$ cat src/rtl/shift_engine.sv
// Iterative ARM data-processing shifter: one bit position per cycle for LSL/LSR/ASR/ROR/RRX,
// covering both the immediate-shift and register-shift encodings, under a start/ready/done handshake.
module shift_engine (
  input  logic        clk,
  input  logic        rst,
  input  logic        start,
  input  logic [31:0] shiftee,
  input  logic [1:0]  shift_type,
  input  logic [7:0]  shift_amount,
  input  logic        imm_form,
  input  logic        carry_in,
  output logic        ready,
  output logic        done,
  output logic [31:0] shifter_operand,
  output logic        shifter_carry_out
);

  typedef enum logic [1:0] {S_IDLE, S_SHIFT, S_DONE} state_t;
  typedef enum logic [2:0] {OP_LSL, OP_LSR, OP_ASR, OP_ROR, OP_RRX} op_t;

  state_t      r_state;
  op_t         r_op;
  logic [31:0] r_data;
  logic        r_carry;
  logic [5:0]  r_count;
  logic        r_ready;
  logic        r_done;
  logic [31:0] r_operand;
  logic        r_carry_out;

  op_t         w_op;
  logic [5:0]  w_n;
  logic        w_cin;
  logic [31:0] w_sh_data;
  logic        w_sh_carry;

  // Decode the request into an iteration count and starting carry; the
  // out-of-range cases fall out naturally from shifting N times.
  always_comb begin
    w_op  = OP_LSL;
    w_n   = '0;
    w_cin = carry_in;
    if (imm_form) begin
      unique case (shift_type)
        2'b00: begin
          w_op = OP_LSL;
          w_n  = {1'b0, shift_amount[4:0]};
        end
        2'b01: begin
          w_op = OP_LSR;
          w_n  = (shift_amount[4:0] == 5'd0) ? 6'd32 : {1'b0, shift_amount[4:0]};
        end
        2'b10: begin
          w_op = OP_ASR;
          w_n  = (shift_amount[4:0] == 5'd0) ? 6'd32 : {1'b0, shift_amount[4:0]};
        end
        default: begin
          if (shift_amount[4:0] == 5'd0) begin
            w_op = OP_RRX;
            w_n  = 6'd1;
          end else begin
            w_op = OP_ROR;
            w_n  = {1'b0, shift_amount[4:0]};
          end
        end
      endcase
    end else begin
      unique case (shift_type)
        2'b00: begin
          w_op = OP_LSL;
          w_n  = (shift_amount > 8'd33) ? 6'd33 : shift_amount[5:0];
        end
        2'b01: begin
          w_op = OP_LSR;
          w_n  = (shift_amount > 8'd33) ? 6'd33 : shift_amount[5:0];
        end
        2'b10: begin
          w_op = OP_ASR;
          w_n  = (shift_amount > 8'd32) ? 6'd32 : shift_amount[5:0];
        end
        default: begin
          w_op = OP_ROR;
          w_n  = {1'b0, shift_amount[4:0]};
          // Rotation by a non-zero multiple of 32 leaves data but sets carry to bit31
          if (shift_amount != 8'd0 && shift_amount[4:0] == 5'd0) w_cin = shiftee[31];
        end
      endcase
    end
  end

  always_comb begin
    w_sh_data  = r_data;
    w_sh_carry = r_carry;
    unique case (r_op)
      OP_LSL: begin
        w_sh_data  = {r_data[30:0], 1'b0};
        w_sh_carry = r_data[31];
      end
      OP_LSR: begin
        w_sh_data  = {1'b0, r_data[31:1]};
        w_sh_carry = r_data[0];
      end
      OP_ASR: begin
        w_sh_data  = {r_data[31], r_data[31:1]};
        w_sh_carry = r_data[0];
      end
      OP_ROR: begin
        w_sh_data  = {r_data[0], r_data[31:1]};
        w_sh_carry = r_data[0];
      end
      default: begin
        w_sh_data  = {r_carry, r_data[31:1]};
        w_sh_carry = r_data[0];
      end
    endcase
  end

  always_ff @(posedge clk or posedge rst) begin
    if (rst) begin
      r_state     <= S_IDLE;
      r_op        <= OP_LSL;
      r_data      <= '0;
      r_carry     <= 1'b0;
      r_count     <= '0;
      r_ready     <= 1'b1;
      r_done      <= 1'b0;
      r_operand   <= '0;
      r_carry_out <= 1'b0;
    end else begin
      unique case (r_state)
        S_IDLE: begin
          if (start) begin
            r_op    <= w_op;
            r_data  <= shiftee;
            r_carry <= w_cin;
            r_count <= w_n;
            r_ready <= 1'b0;
            if (w_n == 6'd0) begin
              r_state     <= S_DONE;
              r_done      <= 1'b1;
              r_operand   <= shiftee;
              r_carry_out <= w_cin;
            end else begin
              r_state <= S_SHIFT;
            end
          end
        end
        S_SHIFT: begin
          r_data  <= w_sh_data;
          r_carry <= w_sh_carry;
          r_count <= r_count - 6'd1;
          if (r_count == 6'd1) begin
            r_state     <= S_DONE;
            r_done      <= 1'b1;
            r_operand   <= w_sh_data;
            r_carry_out <= w_sh_carry;
          end
        end
        default: begin
          r_state <= S_IDLE;
          r_done  <= 1'b0;
          r_ready <= 1'b1;
        end
      endcase
    end
  end

  assign ready             = r_ready;
  assign done              = r_done;
  assign shifter_operand   = r_operand;
  assign shifter_carry_out = r_carry_out;

endmodule
$ cat config.mk
export PLATFORM = ihp-sg13g2
export DESIGN_NAME = shift_engine
export DESIGN_NICKNAME = d
export VERILOG_FILES = /design/src/rtl/shift_engine.sv
export SDC_FILE = /design/constraint.sdc
export NUM_CORES = 1
export LEC_CHECK = 0
export ABC_AREA = 1
export BUFFER_PORTS_ARGS = -buffer_cell sg13g2_buf_4
export CORE_UTILIZATION = 51
export CTS_CLUSTER_DIAMETER = 60
export DETAILED_ROUTE_END_ITERATION = 6
export GPL_TIMING_DRIVEN = 0
export HOLD_SLACK_MARGIN = 0.12
export PLACE_DENSITY_LB_ADDON = 0.12
export SYNTH_ARGS = -nofsm -noshare
export SYNTH_HDL_FRONTEND = slang
export SYNTH_SLANG_ARGS = --single-unit
$ cat constraint.sdc
create_clock -name clk -period 1.7 [get_ports clk]
set_input_delay 0.085 -clock clk [delete_from_list [all_inputs] [get_ports clk]]
set_output_delay 0.085 -clock clk [all_outputs]
set_load 0.005 [all_outputs]
* Yosys cells after proc, flatten, opt, wreduce, memory -nomap -nowiden
Cells that the tools add are included.
** Storage, ports and cells
- Output and inout port bits :: 35
- Flip-flop bits (word level) :: 79
** Cells by class
- Order comparisons :: 2
- Add/sub/neg operators :: 1
- Equality and inequality tests :: 10
- Bitwise gates (word level) :: 1
- Muxes and demuxes :: 40
- Reduce and logical (&&, ||, !) cells :: 17
** Operator list (number)
- $mux W32 :: 4
- $pmux W32 S2 :: 2
- $pmux W32 S4 :: 1
- $pmux W6 S2 :: 3
- $mux W6 :: 5
- $gt A8 B6 Y1 const B :: 2
- $mux W1 :: 12
- $pmux W3 S3 :: 1
- $pmux W1 S2 :: 4
- $reduce_and A2 Y1 :: 4
- $reduce_bool A8 Y1 :: 1
- $eq A3 B2 Y1 const B :: 2
- $eq A6 B1 Y1 const B :: 1
- $logic_not A6 Y1 :: 1
- $mux W2 :: 3
- $mux W3 :: 2
- $ne A2 B2 Y1 const B :: 3
- $pmux W2 S3 :: 1
- $sub A6 B1 Y6 const B :: 1
- $logic_not A5 Y1 :: 1
- $mux W5 :: 1
- $eq A2 B1 Y1 const B :: 2
- $logic_not A2 Y1 :: 2
- $pmux W2 S2 :: 1
- 10 further kinds :: 11

* Logic depth before layout (Yosys ltp)
Gate-level depths: netlist of the first run.
- Word-level depth :: 8
- Depth in mapped cells :: 16
- Mapped depth without buffers :: 13

* Least setup slack after synthesis of the first run
Ideal clock, no wire load.
- Path type :: input to register
- Start :: in shift_amount[6]
- End :: reg r_carry_out, in the netlist shifter_carry_out
- Path buffers :: 3
- Path slack :: 0.503 ns
- Data required time :: 1.582 ns
- Stages on the path :: 15
- Data arrival time :: 1.079 ns
- Cells stage by stage :: nor2_2 -> nand2_2 -> nand2b_2 -> nor2b_2 -> nand3_1 -> o21ai_1 -> nor2b_2 -> nand2_2 -> nand2_2 -> buf_8 -> nand3_1 -> buf_8 -> buf_16 -> nand2_2 -> nand2_2
** Between the ends
- Word-level cells in the longest chain between the ends :: 8
- Elaborated cells on any way between the ends :: 17
- Those cells by class :: order compare (2); eq/ne (1); mux (10); reduce/logical (4)
** RTL lines
- from (decl) :: line 9 : input logic [7:0] shift_amount,
- parallel branches: the longest is 8 deep, another holds $gt A8 B6 Y1
- to (signal assigned) :: line 142 : r_carry_out <= w_cin;
- to (signal assigned) :: line 156 : r_carry_out <= w_sh_carry;
- to (decl) :: line 29 : logic r_carry_out;
Parallel ways; which one is timed is not known. The select of a mux whose other input is x is not followed.
A chain may end at the register's enable or synchronous reset.

* Worst setup path in the final report of the first run
- Start :: in shift_amount[3]
- End :: reg r_operand[6], in the netlist shifter_operand[6]
** Between the ends
- Word-level cells in the longest chain between the ends :: 7
- Elaborated cells on any way between the ends :: 13
- Those cells by class :: order compare (2); eq/ne (1); mux (7); reduce/logical (3)
** RTL lines
- $gt A8 B6 Y1 (tied with other cells) :: line 71, 75
- $mux W6 (tied with other cells) :: line 71, 75
- $pmux W6 S2, on equally long branches :: line 68, 44
- $mux W6 (*) :: line 43 : if (imm_form) begin
- $logic_not A6 Y1 (*) :: line 138 : if (w_n == 6'd0) begin
- $ne A2 B2 Y1 (no line) (*)
- $reduce_and A4 Y1 (no line) (*)
- to (signal assigned) :: line 141 : r_operand <= shiftee;
- to (signal assigned) :: line 155 : r_operand <= w_sh_data;
- to (decl) :: line 28 : logic [31:0] r_operand;
Every way passes the cells marked *; elsewhere a longest branch is shown, timed or not.

==> flow_metrics.py, run 1 <==
metrics = {
    "power": {
        "comb_power_share_pct": 43.0,
        "power_density_nw_per_um2": 917,
        "total_power_mw": 9.67,
        "sw_frac_of_total_pct": 30.9,
        "p_seq_share_pct": 44.6,
        "pwr-share-clk_pct": 12.4,
        "p_int_mw": 6.68,
        "p_sw_mw": 2.99,
        "power_leakage_nw": 367,
        "ir_drop_mv": 31.4,
    },
    "die": {
        "nWellTaps": 0,
        "dieArea_um2": 25500,
        "start_util_pct": 52.8,
        "die_w_um": 160,
        "num_io_pins": 82,
        "chipHeight_um": 160,
        "coreArea_um2": 15000,
        "rows": 32,
    },
    "critical_path": {
        "crit_cells": 18,
        "crit_family": "buffers and inverters",
        "cp.arrival_ps": 1820,
        "crit_end": "shifter_operand[6]",
        "cp_common_cell": "nand2_2",
        "cp-end-kind": "flip-flop",
        "cp-start-kind": "input pin",
        "worst_path_max_delay_cell": "dlygate4sd3_1",
        "cp_max_fo": 8,
        "path_class": "in -> reg",
        "r2r_slack_ps": 140,
        "cp_cell_sequence": "dlygate4sd3_1 > buf_4 > nor2_2 > nand3_1 > nor2b_2 > and2_1 > nand2_1 > nand2_1 > nor2_2 > nand2_2 > nand2_2 > buf_8 > nand3_1 > buf_8 > buf_16 > buf_2 > nand2_2 > nand2_2",
        "r2r_cells": 9,
        "startpoint": "shift_amount[3]",
        "crit_buf_inv": 6,
        "worstPathRequired_ps": 1920,
        "reg2reg_from": "r_state[1]",
        "slowest_delay_ps": 360,
        "reg2reg_to": "r_data[2]",
    },
    "timing": {
        "drv_fanout": 1,
        "fin_worst_skew_ps": 3.82,
        "fin_crit_sh_pct": 94.1,
        "tns_ps": 0,
        "worstMarginPinSlew_ps": 252,
        "finalHoldViolCount": 0,
        "finalSetupViolations": 0,
        "fmax_mhz": 625,
        "fin_crit_ps": 1600,
        "slew_viol_final": 0,
        "slew_headroom_pct": 90.0,
        "rsz0062_at_grt": "false",
        "layout_setup_ws_ps": 100,
    },
    "synth": {
        "syn_area_per_cell_um2": 16.2,
        "syn_inst": 487,
        "synth_nets": 534,
        "yosysWarnings": 1,
        "synthDistinctLibCells": 26,
        "ys_seq_area_share_pct": 48.9,
        "synth_seq_cells": 79,
        "synth_area_um2": 7910,
    },
    "global_routing": {
        "grt_pass1_vias": 4231,
        "grt_max_degree": 17,
        "antenna_found_initial": 0,
        "grt_pass1_wl_um": 27400,
        "overflow": 0,
        "grt_usage_pct": 9.31,
    },
    "place": {
        "placed_area_um2": 9400,
        "routabilityCongestion": 0.492,
        "numPortBuffers": 81,
        "dp_hpwl_um": 13000,
        "preCtsSetupSlack_ps": -90.6,
        "dp.cells": 611,
    },
    "clocking": {
        "clk_latency_ps": 340,
        "cts_tree": "done",
        "clock_path_buffers": 2,
        "clock_sinks": 79,
        "h-tree-depth": 4,
        "clk_pin_slew_ps": 30,
        "cts_setup_buffers": 0,
        "cts_buffers": 17,
        "cts_root_buffer": "buf_4",
    },
    "detailed_routing": {
        "drc": 0,
        "vias": 4112,
        "drtPass1Iterations": 4,
        "routedWlPerCell_um": 25.5,
        "drt-total-wl_um": 17200,
        "via_per_inst": 6.11,
        "ant_nets": 0,
        "first_iter_violations": 237,
    },
    "layout": {
        "area_delta_synth_final_pct": 33.3,
        "layout_commonest_cell": "buf_4",
        "mostFrequentLayoutCells": "buf_4, dfrbpq_1, nand2_1",
        "fin_nets": 721,
        "stdcell_count": 673,
        "drive_gt1_share_pct": 28.1,
        "fillers": 684,
        "design_area_um2": 10600,
        "antenna_cells": 0,
    },
    "outcome": {
        "status": "finished, violations left",
        "violations": "max-fanout violations",
    },
    "flow_run": {
        "drv_cap": 0,
    },
    "hold_path": {
        "hold_start": "shift_amount[7]",
        "hold_path_class": "in -> reg",
    },
}
-- area by class of cell --
| type | instances | area, um2 | area share [%] |
|---|---|---|---|
| Timing Repair Buffer | 168 | 2240 | 21.2 |
| Sequential cell | 79 | 3870 | 36.7 |
| Clock inverter | 1 | 5.44 | 0.0516 |
| Buffer | 34 | 405 | 3.83 |
| Inverter | 52 | 287 | 2.72 |
| Multi-Input combinational cell | 322 | 3360 | 31.8 |
| Clock buffer | 17 | 392 | 3.71 |
-- synthesized netlist by cell type, drive strengths merged --
| master | n | area (um2) |
|---|---|---|
| nand4 | 35 | 381 |
| nor3 | 3 | 27.2 |
| nand2b | 4 | 41.7 |
| nor2 | 13 | 109 |
| and2 | 3 | 27.2 |
| nand2 | 125 | 1120 |
| nand3b | 2 | 25.4 |
| a21oi | 38 | 345 |
| o21ai | 14 | 127 |
| buf | 34 | 405 |
| mux2 | 32 | 581 |
| nand3 | 12 | 109 |
| dfrbpq | 79 | 3870 |
| nor2b | 5 | 56.2 |
| a22oi | 32 | 347 |
| inv | 52 | 285 |
| a21o | 2 | 25.4 |
| a221oi | 2 | 29.0 |
-- tightest hold or removal path: stages --
cell,delay (ps)
buf_4,70
nor2_2,40
nand4_1,70
a221oi_1,80
nor2b_1,60
o21ai_1,60
-- power by group through the flow --
stage	Clock, mW	Combinational [mW]	Sequential, mW
4_1_cts	1.22	4.12	4.31
2_1_floorplan	0	2.65	4.23
5_1_grt	1.29	4.57	4.39
3_5_place_dp	0	4.02	4.33
6_report	1.20	4.16	4.31
3_3_place_gp	0	3.72	4.31
-- how the worst min path moves through the flow --
stage / to / slack (ps) / cells past startpoint
after floorplan: r_op[1] / 200 / 2
after global placement: shifter_operand[19] / 280 / 2
after detailed placement: shifter_operand[19] / 280 / 2
after CTS: r_count[4] / 160 / 6
after global routing: r_count[4] / 150 / 6
final: r_count[4] / 160 / 6
-- cells by family (layout without fill, tap and decap cells) --
group	after synthesis	after routing	synth area share [%]
multiplexers	32	32	7.34
AND/OR/NAND/NOR	202	202	24.0
AO/OA/AOI/OAI	88	88	11.0
flip-flops	79	79	48.9
buffers and inverters	86	272	8.71
-- metrics by stage --
step                util (%)  hold slack (ps)
finish                  70.4              161
global route            70.4              150
CTS                     70.2              156
detailed placement      62.8              282
global placement        60.7              277
floorplan                  -              201
-- what timing repair did --
action / in CTS / in global routing
resized for setup: 3 / 11
endpoints found under the hold margin: 76 / 0
pin swaps: 0 / 7
endpoints found under the setup margin: 37 / 56
hold buffers: 44 / 0
-- registers in the layout, summed over array words and instances (netlist names) --
register	cells
ready	1
r_carry	1
shifter_operand	32
done	1
shifter_carry_out	1
r_state	2
r_op	3
r_data	32
r_count	6
-- per-layer routing --
metal,track usage (%),wire [um],up-vias
Metal4,0,630,7
Metal5,0,52,-
Metal3,14.1,7260,135
Metal1,-,-,2084
Metal2,24.4,9210,1886
Note: power is estimated with default switching activity, not from simulation.
==> run 2, diff against run 1 <==
PLACE_DENSITY = 0.75   (was unset)
PLACE_DENSITY_LB_ADDON = unset   (was 0.12)
==> flow_metrics.py, run 2 (synthesis results as in run 1) <==
metrics = {
    "critical_path": {
        "reg2reg_from": "r_state[0]",
        "r2r_cells": 12,
        "path_class": "reg -> reg",
        "worstPathRequired_ps": 1910,
        "cp.arrival_ps": 1810,
        "reg2reg_to": "shifter_operand[4]",
        "cp-start-kind": "flip-flop",
        "cp_max_fo": 8,
        "r2r_slack_ps": 100,
        "cp-end-kind": "flip-flop",
    },
    "layout": {
        "area_delta_synth_final_pct": 33.8,
        "antenna_cells": 0,
        "fin_nets": 725,
        "layout_commonest_cell": "buf_4",
        "utilization_pct": 70.7,
        "mostFrequentLayoutCells": "buf_4, dfrbpq_1, nand2_1",
        "drive_gt1_share_pct": 27.8,
    },
    "timing": {
        "slew_headroom_pct": 90.1,
        "finalHoldViolCount": 0,
        "whs_ps": 181,
        "drv_fanout": 1,
        "fmax_mhz": 626,
        "rsz0062_at_grt": "false",
        "layout_setup_ws_ps": 103,
        "fin_crit_ps": 1600,
        "fin_crit_sh_pct": 93.9,
        "worstMarginPinSlew_ps": 248,
        "fin_worst_skew_ps": 7.12,
        "slew_viol_final": 0,
        "finalSetupViolations": 0,
    },
    "detailed_routing": {
        "routed.top_layer": "Metal4",
        "vias": 4018,
        "drtPass1Iterations": 4,
        "via_per_inst": 5.94,
        "drt-total-wl_um": 16600,
        "drc": 0,
        "routedWlPerCell_um": 24.6,
        "ant_nets": 0,
        "wl_metal3_um": 7490,
        "first_iter_violations": 289,
        "dr_wl_metal4_um": 551,
        "metal2_length_um": 8610,
    },
    "power": {
        "sw_frac_of_total_pct": 30.6,
        "pwr-share-clk_pct": 12.3,
        "total_power_mw": 9.66,
        "p_seq_share_pct": 44.6,
        "p_sw_mw": 2.95,
        "comb_power_share_pct": 43.1,
        "power_density_nw_per_um2": 912,
        "ir_drop_mv": 28.8,
        "p_int_mw": 6.70,
        "power_leakage_nw": 371,
    },
    "die": {
        "start_util_pct": 52.8,
        "coreArea_um2": 15000,
        "nWellTaps": 0,
        "chipHeight_um": 160,
        "dieArea_um2": 25500,
        "rows": 32,
        "num_io_pins": 82,
        "die_w_um": 160,
    },
    "global_routing": {
        "grt_pass1_wl_um": 26700,
        "grt_usage_pct": 9.02,
        "grt_pass1_vias": 4128,
        "grt_max_degree": 17,
        "antenna_found_initial": 0,
        "overflow": 0,
    },
    "clocking": {
        "clk_latency_ps": 330,
        "clock_sinks": 79,
        "cts_tree": "done",
        "clock_path_buffers": 2,
        "h-tree-depth": 4,
        "cts_root_buffer": "buf_4",
        "clk_pin_slew_ps": 30,
        "cts_buffers": 17,
    },
    "hold_path": {
        "hold_path_class": "in -> async",
    },
    "place": {
        "dp_hpwl_um": 12800,
        "preCtsSetupSlack_ps": -98.5,
        "numPortBuffers": 81,
        "routabilityCongestion": 0.528,
    },
    "outcome": {
        "violations": "max-fanout violations",
        "status": "finished, violations left",
    },
    "flow_run": {
        "drv_cap": 0,
    },
}
-- run 2: changes by cell type in the layout (fill, tap and decap cells not counted) --
| cell | delta |
|---|---|
| buf_2 | -2 |
| buf_1 | +5 |
| buf_4 | +1 |
-- run 2: critical path, cell delays in order, from the launching register on --
cell and delay [ps]:
dfrbpq_1 210, inv_1 40, nor2_1 50, buf_2 100, buf_2 140, inv_2 70, buf_1 100, buf_2 130
buf_1 120, buf_2 140, a22oi_1 130, nand4_1 190, nand2_2 60
-- run 2: per-layer routing --
layer,track usage (%),vias up
Metal1,-,2093
Metal5,0,-
Metal2,23.0,1815
Metal3,14.0,110
Metal4,0.0885,0
-- run 2: how the worst max path moves through the flow --
stage,start,to
2_1_floorplan,rst,done
3_3_place_gp,rst,r_op[0]
3_5_place_dp,r_state[0],shifter_operand[3]
4_1_cts,shift_amount[3],shifter_carry_out
6_report,r_state[0],shifter_operand[4]
5_1_grt,r_state[1],r_data[2]
-- run 2: layout make-up --
cell class,count,area (um2)
fill,668,4400
timing repair buffer,172,2270
multi-input combinational,322,3360
clock buffer,17,392
buffer,34,405
inverter,52,287
sequential,79,3870
clock inverter,1,5.44
-- run 2: per-stage QoR --
| stage | cell area [um2] | std cells | TNS [ps] |
|---|---|---|---|
| final | 10600 | 677 | 0 |
| after global routing | 10600 | 677 | 0 |
| after CTS | 10500 | 674 | 0 |
| after detailed placement | 9410 | 612 | -1560 |
| after global placement | 9090 | 568 | -41730 |
| after floorplan | 7910 | 487 | 0 |
-- run 2: power by group through the flow --
| stage | logic (mW) | registers, mW | clock network (mW) |
|---|---|---|---|
| 2_1_floorplan | 2.65 | 4.23 | 0 |
| 3_3_place_gp | 3.70 | 4.31 | 0 |
| 3_5_place_dp | 3.99 | 4.33 | 0 |
| 4_1_cts | 4.11 | 4.31 | 1.21 |
| 5_1_grt | 4.57 | 4.39 | 1.27 |
| 6_report | 4.16 | 4.31 | 1.18 |
-- run 2: what timing repair did --
| item | 4_1_cts | 5_1_grt |
|---|---|---|
| endpoints found under the setup margin | 39 | 31 |
| hold buffers | 44 | 0 |
| setup buffers | 0 | 3 |
| pin swaps | 2 | 10 |
| resized for setup | 4 | 10 |
| endpoints found under the hold margin | 76 | 0 |
==> run 3, diff against run 2 <==
clock period = 1.38 ns   (was 1.7 ns; I/O delays follow)
==> flow_metrics.py, run 3 (synthesis results as in run 1) <==
metrics = {
    "power": {
        "power_leakage_nw": 356,
        "p_seq_share_pct": 43.2,
        "total_power_mw": 12.3,
        "sw_frac_of_total_pct": 30.6,
        "ir_drop_mv": 44.1,
        "power_density_nw_per_um2": 1140,
        "comb_power_share_pct": 44.9,
        "pwr-share-clk_pct": 11.9,
        "p_sw_mw": 3.77,
        "p_int_mw": 8.57,
    },
    "layout": {
        "fillers": 673,
        "antenna_cells": 0,
        "ff_latch_area_um2": 3870,
        "fin_nets": 738,
        "area_delta_synth_final_pct": 37.3,
        "multi_input_area_um2": 3360,
        "design_area_um2": 10900,
        "utilization_pct": 72.5,
        "layout_commonest_cell": "buf_4",
        "mostFrequentLayoutCells": "buf_4, dfrbpq_1, nand2_1",
        "stdcell_count": 690,
        "drive_gt1_share_pct": 30.7,
    },
    "clocking": {
        "h-tree-depth": 4,
        "clock_path_buffers": 2,
        "cts_buffers": 17,
        "cts_root_buffer": "buf_4",
        "clk_latency_ps": 340,
        "cts_tree": "done",
        "clk_pin_slew_ps": 30,
        "clock_sinks": 79,
    },
    "timing": {
        "fin_crit_ps": 1340,
        "slew_headroom_pct": 89.9,
        "fin_worst_skew_ps": 5.78,
        "fin_crit_sh_pct": 96.8,
        "finalSetupViolations": 0,
        "drv_fanout": 1,
        "finalHoldViolCount": 0,
        "slew_viol_final": 0,
        "fmax_mhz": 749,
        "worstMarginPinSlew_ps": 252,
    },
    "die": {
        "die_w_um": 160,
        "chipHeight_um": 160,
        "start_util_pct": 52.8,
        "dieArea_um2": 25500,
        "nWellTaps": 0,
        "coreArea_um2": 15000,
        "num_io_pins": 82,
        "rows": 32,
    },
    "place": {
        "routabilityCongestion": 0.520,
        "dp_hpwl_um": 12900,
        "placed_area_um2": 9410,
        "numPortBuffers": 81,
        "dp.cells": 612,
    },
    "critical_path": {
        "worstPathRequired_ps": 1590,
        "cp-start-kind": "input pin",
        "cp-end-kind": "flip-flop",
        "cp_max_fo": 8,
        "cp.arrival_ps": 1550,
        "path_class": "in -> reg",
    },
    "global_routing": {
        "grt_max_degree": 17,
        "antenna_found_initial": 0,
        "grt_pass1_vias": 4258,
        "overflow": 0,
        "grt_usage_pct": 9.25,
        "grt_pass1_wl_um": 27400,
    },
    "outcome": {
        "violations": "max-fanout violations",
        "status": "finished, violations left",
    },
    "detailed_routing": {
        "vias": 4121,
        "routedWlPerCell_um": 25.3,
        "drc": 0,
        "via_per_inst": 5.97,
        "first_iter_violations": 358,
        "ant_nets": 0,
        "drt-total-wl_um": 17400,
        "drtPass1Iterations": 4,
    },
    "hold_path": {
        "hold_path_class": "in -> reg",
    },
    "flow_run": {
        "drv_cap": 0,
    },
}
run 3: changes by cell type in the layout (fill, tap and decap cells not counted), sizes merged:
cell,previous run,this run
buf,179,191
dlygate4sd3,44,45
run 3: power groups by stage:
stage | registers [mW] | clock network (mW) | logic, mW
after floorplan | 5.20 | 0 | 3.27
after global placement | 5.30 | 0 | 4.56
after detailed placement | 5.34 | 0 | 4.91
after CTS | 5.32 | 1.49 | 5.21
after global routing | 5.43 | 1.59 | 6.04
final | 5.33 | 1.47 | 5.55
run 3: layer usage:
metal	wire (um)	global-route usage, %	vias to the layer above
Metal1	-	-	2121
Metal2	9050	23.2	1841
Metal3	7540	14.6	157
Metal4	841	0.212	2
Metal5	15	0	-
run 3: final timing paths:
| check | from | slack, ps | cells past startpoint | endpoint |
|---|---|---|---|---|
| setup reg to reg | r_count[3] | 80 | 8 | shifter_operand[6] |
| setup / recovery | shift_type[0] | 40 | 14 | shifter_operand[6] |
| hold reg to reg | shifter_operand[24] | 290 | 2 | shifter_operand[24] |
| min in group asynchronous | rst | 500 | 4 | r_op[2] |
| hold / removal | shift_type[0] | 150 | 6 | r_count[5] |
| max in group asynchronous | rst | 320 | 6 | shifter_operand[1] |
run 3: final cells by class:
| class | count | area share [%] |
|---|---|---|
| multi-input combinational | 322 | 30.9 |
| inverter | 52 | 2.67 |
| buffer | 34 | 4.22 |
| clock inverter | 1 | 0.0501 |
| clock buffer | 17 | 3.61 |
| sequential | 79 | 35.6 |
| timing repair buffer | 185 | 22.9 |
run 3: stage by stage:
step | setup WS [ps] | TNS (ps) | hold WS, ps
2_1_floorplan | 199 | 0 | 185
3_3_place_gp | -101 | -1300 | 271
3_5_place_dp | -469 | -22640 | 273
4_1_cts | -4.27 | -8.44 | 137
5_1_grt | -46.3 | -51.9 | 169
6_report | 44.6 | 0 | 146
run 3: timing repair:
| action | CTS | global route |
|---|---|---|
| resized for setup | 28 | 27 |
| endpoints found under the hold margin | 75 | 0 |
| setup buffers | 6 | 9 |
| pin swaps | 28 | 9 |
| hold buffers | 45 | 0 |
| endpoints found under the setup margin | 71 | 63 |
run 3: critical path, cell delays in order:
cell	delay [ps]
buf_4	60
dlygate4sd3_1	380
inv_1	50
nand3_1	80
nand2_1	50
nand2_1	60
nor2_2	70
nand2_2	70
nand2_2	50
buf_8	80
buf_2	90
buf_1	170
nand4_1	210
nand2_2	60
